==> config.mk <==
export PLATFORM = ihp-sg13g2
export DESIGN_NAME = chi_stage
export DESIGN_NICKNAME = d
export VERILOG_FILES = /design/src/rtl/keccak_pkg.sv /design/src/rtl/chi_slice.sv /design/src/rtl/chi_stage.sv
export SDC_FILE = /design/constraint.sdc
export NUM_CORES = 1
export LEC_CHECK = 0
export BUFFER_PORTS_ARGS = -buffer_cell sg13g2_buf_4
export CAP_MARGIN = 10
export CORE_MARGIN = 20
export CORE_UTILIZATION = 30
export CTS_BUF_LIST = sg13g2_buf_2
export CTS_CLUSTER_SIZE = 5
export DETAILED_ROUTE_END_ITERATION = 7
export GPL_ROUTABILITY_DRIVEN = 0
export PLACE_DENSITY = 0.61
export REMOVE_ABC_BUFFERS = 1
export SKIP_CTS_REPAIR_TIMING = 1
export SLEW_MARGIN = 20
export SYNTH_ARGS = -nofsm -noshare
export SYNTH_HDL_FRONTEND = slang
export SYNTH_SLANG_ARGS = --single-unit
export TNS_END_PERCENT = 30
==> constraint.sdc <==
create_clock -name clk -period 1 [get_ports clk]
set_clock_uncertainty 0.05 [all_clocks]
set_input_delay 0 -clock clk [delete_from_list [all_inputs] [get_ports clk]]
set_output_delay 0 -clock clk [all_outputs]
set_load 0.02 [all_outputs]
==> src/rtl/keccak_pkg.sv <==
// Shared Keccak-f[1600] definitions: slice geometry, chi stage states and
// the lane bit index within a 5x5 slice.
package keccak_pkg;

    localparam int SLICE_W    = 25;
    localparam int LINE_W     = 6;
    localparam int NUM_SLICES = 64;

    typedef enum logic [1:0] {
        IDLE  = 2'd0,
        RUN   = 2'd1,
        DRAIN = 2'd2,
        DONE  = 2'd3
    } state_e;

    function automatic int idx(input int x, input int y);
        return 5 * y + x;
    endfunction

endpackage

==> src/rtl/chi_slice.sv <==
// Combinational chi over one 25-bit slice, built as five independent
// 5-bit rows: out[x] = in[x] ^ (~in[x+1] & in[x+2]) within each row.
module chi_slice
    import keccak_pkg::*;
(
    input  logic [SLICE_W-1:0] slice_i,
    output logic [SLICE_W-1:0] slice_o
);

    for (genvar y = 0; y < 5; y++) begin : g_row
        for (genvar x = 0; x < 5; x++) begin : g_bit
            assign slice_o[idx(x, y)] = slice_i[idx(x, y)]
                ^ (~slice_i[idx((x + 1) % 5, y)] & slice_i[idx((x + 2) % 5, y)]);
        end
    end

endmodule

==> src/rtl/chi_stage.sv <==
// Chi step engine: reads slices 0..NUM_SLICES-1, writes chi results in order.
// Build option CHI_HOLD_EN adds a hold input that freezes the whole pipeline.
//
// state | meaning
// IDLE  | waiting for start
// RUN   | issuing one source read per cycle, addresses 0..63
// DRAIN | reads done, waiting for the last write to land
// DONE  | finish pulse, back to IDLE next cycle
module chi_stage
    import keccak_pkg::*;
#(
    parameter int NUM_SLICES = keccak_pkg::NUM_SLICES,
    parameter int SLICE_W    = keccak_pkg::SLICE_W
) (
    input  logic               clk,
    input  logic               rst,
    input  logic               start,
`ifdef CHI_HOLD_EN
    input  logic               hold,
`endif
    output logic               finish,
    output logic               busy,
    output logic               rd_en,
    output logic [LINE_W-1:0]  rd_addr,
    input  logic [SLICE_W-1:0] rd_data,
    output logic               wr_en,
    output logic [LINE_W-1:0]  wr_addr,
    output logic [SLICE_W-1:0] wr_data
);

    localparam logic [LINE_W-1:0] LAST = LINE_W'(NUM_SLICES - 1);

    state_e             state_q, state_d;
    logic               rd_en_q, rd_en_d;
    logic [LINE_W-1:0]  rd_addr_q, rd_addr_d;
    logic               dval_q, dval_d;
    logic [LINE_W-1:0]  daddr_q, daddr_d;
    logic               wr_en_q, wr_en_d;
    logic [LINE_W-1:0]  wr_addr_q, wr_addr_d;
    logic [SLICE_W-1:0] wr_data_q, wr_data_d;
    logic               finish_q, finish_d;
    logic               busy_q, busy_d;
    logic [SLICE_W-1:0] chi_w;
    logic               hold_w;
    logic               freeze;

`ifdef CHI_HOLD_EN
    assign hold_w = hold;
`else
    assign hold_w = 1'b0;
`endif

    // Hold is ignored in IDLE so a start under hold is still accepted.
    assign freeze = hold_w && (state_q != IDLE);

    chi_slice u_chi (
        .slice_i (rd_data),
        .slice_o (chi_w)
    );

    always_comb begin
        state_d   = state_q;
        rd_en_d   = rd_en_q;
        rd_addr_d = rd_addr_q;
        dval_d    = dval_q;
        daddr_d   = daddr_q;
        wr_en_d   = wr_en_q;
        wr_addr_d = wr_addr_q;
        wr_data_d = wr_data_q;
        finish_d  = finish_q;
        busy_d    = busy_q;
        if (!freeze) begin
            finish_d  = 1'b0;
            dval_d    = rd_en_q;
            daddr_d   = rd_addr_q;
            wr_en_d   = dval_q;
            wr_addr_d = daddr_q;
            if (dval_q) begin
                wr_data_d = chi_w;
            end
            case (state_q)
                IDLE: begin
                    if (start) begin
                        state_d   = RUN;
                        rd_en_d   = 1'b1;
                        rd_addr_d = '0;
                    end
                end
                RUN: begin
                    if (rd_addr_q == LAST) begin
                        rd_en_d = 1'b0;
                        state_d = DRAIN;
                    end else begin
                        rd_addr_d = rd_addr_q + 1'b1;
                    end
                end
                DRAIN: begin
                    if (wr_en_q && (wr_addr_q == LAST)) begin
                        state_d  = DONE;
                        finish_d = 1'b1;
                    end
                end
                DONE:    state_d = IDLE;
                default: state_d = IDLE;
            endcase
            busy_d = (state_d != IDLE);
        end
    end

    always_ff @(posedge clk) begin
        if (rst) begin
            state_q   <= IDLE;
            rd_en_q   <= 1'b0;
            rd_addr_q <= '0;
            dval_q    <= 1'b0;
            daddr_q   <= '0;
            wr_en_q   <= 1'b0;
            wr_addr_q <= '0;
            wr_data_q <= '0;
            finish_q  <= 1'b0;
            busy_q    <= 1'b0;
        end else begin
            state_q   <= state_d;
            rd_en_q   <= rd_en_d;
            rd_addr_q <= rd_addr_d;
            dval_q    <= dval_d;
            daddr_q   <= daddr_d;
            wr_en_q   <= wr_en_d;
            wr_addr_q <= wr_addr_d;
            wr_data_q <= wr_data_d;
            finish_q  <= finish_d;
            busy_q    <= busy_d;
        end
    end

    // Strobes drop during hold; the source memory keeps rd_data stable meanwhile.
    assign rd_en   = rd_en_q && !hold_w;
    assign wr_en   = wr_en_q && !hold_w;
    assign rd_addr = rd_addr_q;
    assign wr_addr = wr_addr_q;
    assign wr_data = wr_data_q;
    assign finish  = finish_q;
    assign busy    = busy_q;

endmodule

Word-level counts from Yosys, hierarchy flattened. Index checks and enable logic that the tools add are counted. Widths: inputs -> output; s select.

Add/sub/neg operators: 1. Multipliers: 0. Div/mod/pow operators: 0. Order comparisons: 0. Eq/ne operators: 8. Shift operators: 0. Mux-type cells: 11. Bitwise operators: 76. Reduce and logical (&&, ||, !) cells: 7.

Operator list (count): $not 1->1 (26); $and 1x1->1 (25); $xor 1x1->1 (25); $eq 6x6->1 const B (2); $mux 6 (2); $pmux 6 s2 (1); $pmux 2 s4 (1); $add 6x1->6 const B (1); $mux 2 (3); $ne 2x2->1 const B (3); $reduce_and 3->1 (2); $eq 2x2->1 const B (2); $reduce_bool 2->1 (2); $mux 1 (3); $eq 2x1->1 const B (1); $logic_not 2->1 (1); $pmux 1 s2 (1); $reduce_or 2->1 (1); $logic_and 1x1->1 (1).

Flip-flop bits (word level): 50. Bits in latches: 0. Memory bits (writable): 0. ROM bits: 0. Input bits: 28. Output and inout bits: 41. Logic and storage cells: 113. Memories kept: 0.

Depth between registers and ports, before layout. Gate-level depths: netlist of the first run.

Depth in word-level cells: 5. Mapped depth: 5. Mapped depth without buffers: 4.

Hierarchy. Synthesis of the first run repeated with hierarchy kept, for this count alone.

Cells, all modules: 251. Area, all modules: 4390.7 um2.

Modules (own cells, without submodules): chi_stage (times used 1, cells an instance 201, area each 3801.0 um2, seq. area each 2449.4 um2); chi_slice (times used 1, cells an instance 50, area each 589.7 um2, seq. area each 0.0 um2).

Worst setup path after synthesis of the first run. Ideal clock, no wire load.

Kind: register to register. Start: register rd_addr_q[0] (netlist: rd_addr[0]). End: register rd_addr_q[2] (netlist: rd_addr[2]). Setup time: 118 ps. Arrival time: 977 ps. Data required time: 832 ps. Path slack: -145 ps. Stages on the path, launching flop included: 5. Path buffers: 0. Period minus slack after synthesis: 1145 ps. Path through: dfrbpq_1 and4_2 nand4_1 a21oi_1 a21o_1.

Word-level cells in the longest chain between the ends: 3. Elaborated cells on any way between the ends: 6. Those cells by class: add/sub: 1; eq/ne: 2; mux: 2; reduce/logical: 1.

RTL lines: start: declaration (line chi_stage.sv:35) `logic [LINE_W-1:0] rd_addr_q, rd_addr_d;`; start signal: assignment (line chi_stage.sv:125) `rd_addr_q <= rd_addr_d;`; $add 6x1->6 or $eq 6x6->1 (tied branches) (line chi_stage.sv:94, chi_stage.sv:90); $mux 6 or $ne 2x2->1 (tied branches); $pmux 6 s2 or $reduce_and 3->1 (tied branches).

Parallel ways exist; a longest one is shown, timed or not. The select of a mux whose other input is x is not followed. A chain may end at the register's enable or synchronous reset.

Worst setup path in the final report of the first run.
Start: input rd_data[1]. End: register wr_data_q[0] (netlist: wr_data[0]).

Word-level cells in the longest chain between the ends: 3.

RTL lines: start: declaration (line chi_stage.sv:25) `input logic [SLICE_W-1:0] rd_data,`; $not 1->1 (line chi_slice.sv:13) `^ (~slice_i[idx((x + 1) % 5, y)] & slice_i[idx((x + 2) % 5, y)]);`; $and 1x1->1 (line chi_slice.sv:13); $xor 1x1->1 (line chi_slice.sv:13); end signal: assignment (line chi_stage.sv:130) `wr_data_q <= wr_data_d;`; end: declaration (line chi_stage.sv:40) `logic [SLICE_W-1:0] wr_data_q, wr_data_d;`.

Every way passes these cells.

==> results of run 1 <==
worst min path at each step:
stage               from          to  slack, ns  depth (start not counted)
floorplan            rst        busy      0.003                          1
global placement     rst  rd_addr[0]       0.12                          2
detailed placement   rst  rd_addr[0]       0.12                          2
CTS                  rst  rd_addr[0]      -0.17                          2
global route         rst  rd_addr[0]      -0.20                          2
finish               rst  rd_addr[0]      -0.15                          2
kinds of logic after synthesis:
group,count (synthesis)
AND/OR/NAND/NOR,117
flip-flops,50
AO/OA/AOI/OAI,40
XOR/XNOR,28
buffers and inverters,14
other,1
state kept, by name, indices dropped and copies added (netlist names):
name and cells:
wr_data 25, daddr_q 6, rd_addr 6, wr_addr 6, state_q 2, busy 1
dval_q 1, finish 1, rd_en_q 1, wr_en_q 1
cell usage after synthesis, types with 2 or more instances:
library cell / instances / area share (%)
nand4_1: 4 / 1.0
inv_1: 2 / 0.25
a21o_1: 4 / 1.2
nand2b_1: 27 / 5.6
xor2_1: 2 / 0.67
o21ai_1: 3 / 0.63
nor2b_1: 41 / 8.5
a21oi_1: 32 / 6.7
xnor2_1: 26 / 8.7
buf_1: 12 / 2.0
dfrbpq_1: 50 / 56
nor2_1: 33 / 5.5
nand2_1: 4 / 0.67
nand3_1: 3 / 0.63
area by class of cell:
cell class | instances | area [um^2]
repair buffers | 136 | 1880
fillers | 839 | 7440
clock inverters | 6 | 32.7
flip-flops and latches | 50 | 2450
tie cells | 50 | 363
inverters | 2 | 10.9
multi-input cells | 185 | 1800
clock buffers | 9 | 81.6
power by group through the flow:
stage	sequential (mW)	clock, mW	combinational [mW]
2_1_floorplan	2.89	0	0.167
3_3_place_gp	2.85	0	0.441
3_5_place_dp	2.85	0	0.444
4_1_cts	2.78	0.668	0.446
5_1_grt	2.78	0.744	0.613
6_report	2.79	0.629	0.561
per-layer routing:
| metal | GRT usage [%] | up-vias | wire length [um] |
|---|---|---|---|
| Metal4 | 0 | 0 | 63 |
| Metal1 | - | 1176 | - |
| Metal3 | 7.32 | 13 | 3730 |
| Metal5 | 0 | - | 0 |
| Metal2 | 11.1 | 862 | 5150 |
worst register-to-register path: stages (launching register included):
cell and delay (ns):
dfrbpq_1 0.20, and4_2 0.18, nand4_1 0.17, buf_1 0.12
o21ai_1 0.08, nor2b_1 0.10
placed cells by master, fill, tap and decap left out, types with 8 or more instances in the layout:
master,n
nor2b_1,41
inv_1,8
buf_1,23
dfrbpq_1,50
buf_2,13
nor2_1,33
tiehi,50
a21oi_1,32
nand2b_1,27
buf_4,68
xnor2_1,26
dlygate4sd3_1,38
through the flow:
stage               cell area, um^2  TNS (ns)  std cells  hold slack (ns)
floorplan                      4620    -0.527        287          0.00272
global placement               5860         0        382            0.117
detailed placement             5860   -0.0857        382            0.125
CTS                            5980    -0.147        397           -0.172
global route                   6620    -0.227        438           -0.202
finish                         6620    -0.179        438           -0.154
==> out/qor.txt, run 1 <==
status: complete, but fails checks
violated checks: negative hold slack, negative setup slack
WP data required: 1.10 ns
VDD IR-drop max: 5090 uV
Critical Path Start Type: primary input
total CTS buffers: 9
PD cells: 601 nW/um^2
Slew HR: 93.0%
core box area: 14100 um^2
Critical path buffers and inverters: 3
RSZ-0062 raised after global routing: true
clk sink count: 50
Initial Utilization: 31.0%
Antenna Cells: 0
Layout area overhead: 52.0%
H-tree depth: 3
drt total wl: 8940 um
sw frac: 17.3%
slowest cell on the critical path: dlygate4sd3_1
P_sw: 0.686 mW
Total Power: 3.98 mW
1st-pass router iterations: 4
Worst Hold Slack: -0.154 ns
routed vias/inst: 4.68
Chip Width: 160 um
max-fanout violation count: 0
crit path max fanout: 3
Final min period: 1.05 ns
Fin. Hold Viols: 8
Top delay family on crit path: buffers and inverters
compound-cell area share of the yosys netlist: 8.71%
initial antenna violation count: 0
XOR/XNOR share of the synthesized area: 9.33%
combinational share of power: 14.1%
number of buffers added on ports: 68
CP cell instances: dlygate4sd3_1 > buf_4 > nand2b_1 > xnor2_1 > dlygate4sd3_1 > a21oi_1 > nor2_1
RR Endpoint: state_q[1]
Least-Margin Pin Slew: 0.175 ns
# DRC: 0
vias in the first global route: 2062
nets@finish: 462
num ports: 69
num tapcells: 0
post-synthesis simple-gate area fraction: 23.3%
worst skew pair latency: 0.26 ns
residual overflow from global routing: 0
ys flop type: dfrbpq_1
post-synth cell types: 21
sequential power share: 70.1%
crit path kind: in -> reg
post-synthesis instance area: 4350 um^2
CTS clk-pin slew, worst paths: 0.08 ns
Final Max Tran Viols: 0
Min-Delay Path Class: in -> reg
Yosys reg bits: 50
CTS tree: built
die area: 25800 um^2
ratio of cells with drive above 1 in the final layout: 19.4%
leakage power: 510 nW
internal power: 3.29 mW
Setup crit start: rd_data[1]
row cnt: 31
setup violators final: 7
max incr delay on CP: 0.38 ns
Worst R2R Setup Slack: -0.01 ns
mux cell area share after synthesis: 0%
pre-CTS WS: -0.0335 ns
final core occ: 47.1%
detailed placement HPWL: 6630 um
Final ANT Viol Nets: 0
CTS Buffer Depth: 2
first-pass GRT wire length: 13100 um
Synthesis Warnings: 1
fin crit share: 105%
Critical Path End: wr_data[0]
syn_area_per_cell: 17.4 um^2
final worst setup slack: -0.0478 ns
DR iter-0 viols: 41
cell mode on critical path: dlygate4sd3_1
largest family of logic cells by synthesized area: simple AND/OR/NAND/NOR gates
root buf cell: buf_2
maxcap violations: 0
Peak Freq: 954 MHz
Worst setup EP type: flip-flop
via count: 2051
Tot GR Track Use: 4.50%
Clock Power Share: 15.8%
critical path depth: 7
Seq/Total Area, Yosys: 56.3%
worst reg2reg path depth: 5
largest net degree at the start of global routing: 9
Synth Instances: 250
Die Span Y: 160 um
Critical Path AT: 1.15 ns
RR Startpoint: rd_addr[1]
wire length per cell: 20.4 um
Note: power is estimated with default switching activity, not from simulation.
==> run 2, diff against run 1 <==
--- a/config.mk
+++ b/config.mk
@@ -13,10 +13,9 @@
 export CTS_CLUSTER_SIZE = 5
 export DETAILED_ROUTE_END_ITERATION = 7
 export GPL_ROUTABILITY_DRIVEN = 0
-export PLACE_DENSITY = 0.61
+export PLACE_DENSITY = 0.59
 export REMOVE_ABC_BUFFERS = 1
 export SKIP_CTS_REPAIR_TIMING = 1
-export SLEW_MARGIN = 20
 export SYNTH_ARGS = -nofsm -noshare
 export SYNTH_HDL_FRONTEND = slang
 export SYNTH_SLANG_ARGS = --single-unit
==> constraint.sdc (replaced) <==
create_clock -name clk -period 1.05 [get_ports clk]
set_clock_uncertainty 0.05 [all_clocks]
set_input_delay 0 -clock clk [delete_from_list [all_inputs] [get_ports clk]]
set_output_delay 0 -clock clk [all_outputs]
set_load 0.02 [all_outputs]
==> run 2 against run 1 <==
  * The run ends with negative setup slack unresolved
  * First-iteration DRC count grew 51%
  * Clock-buffer cell count is the same
  * Final cell count shrank 0.23%
  * Non-clock buffer count shrank 1
  * Global-route usage is essentially flat
  * Combinational power shrank 5.9%
  * Cell area shrank 0.60%
  * Critical path depth is the same
  * Setup slack gained 0.041 ns
  * Hold slack gained 0.36 ns
  * Via count grew 0.34%
  * Critical path type unchanged
==> out/qor.txt, run 2 (same netlist as run 1, synthesis figures left out) <==
most common cell after layout, fill and taps aside: buf_4
vias in the first global route: 2097
Final ANT Viol Nets: 0
Chip Width: 160 um
Fin. Hold Viols: 0
ratio of cells with drive above 1 in the final layout: 19.0%
Worst setup EP type: flip-flop
nets@finish: 461
VDD IR-drop max: 10400 uV
max FFs per register: 25
# DRC: 0
Worst Hold Slack: 0.205 ns
WP data required: 1.15 ns
violated checks: negative setup slack
residual overflow from global routing: 0
crit path max fanout: 3
drt total wl: 8820 um
sw frac: 17.2%
commonest non-fill, non-tap cells in the layout: 68 x buf_4, 50 x dfrbpq_1, 50 x tiehi, 41 x nor2b_1, 38 x dlygate4sd3_1
num ports: 69
crit path kind: in -> reg
row cnt: 31
routed vias/inst: 4.71
P_sw: 0.651 mW
first-pass GRT wire length: 13200 um
Critical Path Start Type: primary input
Final Max Tran Viols: 0
die area: 25800 um^2
H-tree depth: 3
internal power: 3.13 mW
Critical Path AT: 1.16 ns
Die Span Y: 160 um
initial antenna violation count: 0
Antenna Cells: 0
core box area: 14100 um^2
combinational share of power: 14.0%
sequential power share: 70.2%
DR iter-0 viols: 62
1st-pass router iterations: 4
detailed placement HPWL: 6630 um
via count: 2058
Initial Utilization: 31.0%
PD cells: 574 nW/um^2
number of buffers added on ports: 68
largest net degree at the start of global routing: 9
CTS clk-pin slew, worst paths: 0.08 ns
leakage power: 511 nW
fin crit share: 101%
Final min period: 1.06 ns
total CTS buffers: 9
Fill cells: 842
Layout area overhead: 51.1%
Total Power: 3.78 mW
wire length per cell: 20.2 um
maxcap violations: 0
Least-Margin Pin Slew: 0.175 ns
final worst setup slack: -0.00654 ns
max-fanout violation count: 0
Tot GR Track Use: 4.51%
Slew HR: 93.0%
Peak Freq: 946 MHz
root buf cell: buf_2
setup violators final: 2
final core occ: 46.8%
Min-Delay Path Class: in -> reg
Clock Power Share: 15.8%
CTS tree: built
clk sink count: 50
num tapcells: 0
status: complete, but fails checks
worst skew pair latency: 0.26 ns
CTS Buffer Depth: 2
-- run 2: cell types whose count changed in the layout (fill, tap and decap cells not counted), sizes merged --
| cell | change |
|---|---|
| buf | -1 |
-- run 2: power by group through the flow --
stage / Combinational [mW] / Clock [mW] / Sequential [mW]
finish: 0.528 / 0.598 / 2.65
global route: 0.579 / 0.706 / 2.65
CTS: 0.419 / 0.639 / 2.65
detailed placement: 0.417 / 0 / 2.71
global placement: 0.415 / 0 / 2.71
floorplan: 0.159 / 0 / 2.75
-- run 2: final timing paths --
kind,depth (start not counted),slack (ns),end,from
worst min-delay path,3,0.20,rd_addr[0],rst
worst max-delay path,7,-0.007,wr_data[23],rd_data[24]
worst min register to register,1,0.22,wr_addr[5],daddr_q[5]
worst max register to register,5,0.06,rd_addr[2],rd_addr[2]
-- run 2: metrics by stage --
step / std cells / TNS (ns) / worst slack, ns / area, um^2
2_1_floorplan: 287 / -0.283 / -0.0948 / 4620
3_3_place_gp: 383 / 0 / 0.0616 / 5840
3_5_place_dp: 383 / 0 / 0.0121 / 5840
4_1_cts: 398 / -0.0225 / -0.0128 / 5950
5_1_grt: 437 / -0.0132 / -0.0128 / 6580
6_report: 437 / -0.00936 / -0.00654 / 6580
-- run 2: area by class of cell --
class                           count  area [um^2]  share of cell area [%]
Multi-Input combinational cell    185         1800                    27.4
Timing Repair Buffer              135         1840                    28.0
Clock inverter                      6         32.7                   0.496
Inverter                            2         10.9                   0.165
Clock buffer                        9         81.6                    1.24
Tie cell                           50          363                    5.52
Sequential cell                    50         2450                    37.2
-- run 2: worst max-delay path, stage by stage --
cell           delay [ns]
dlygate4sd3_1        0.36
buf_4                0.08
nand2b_1             0.10
xnor2_1              0.11
dlygate4sd3_1        0.39
a21oi_1              0.08
nor2_1               0.04
-- run 2: routing by layer --
layer | vias up | routed length, um | share of wire [%] | track usage (%)
Metal2 | 881 | 4790 | 54 | 10.7
Metal4 | 0 | 11 | 0.12 | 0
Metal5 | - | 0 | 0 | 0
Metal1 | 1171 | - | - | -
Metal3 | 6 | 4010 | 45 | 7.71
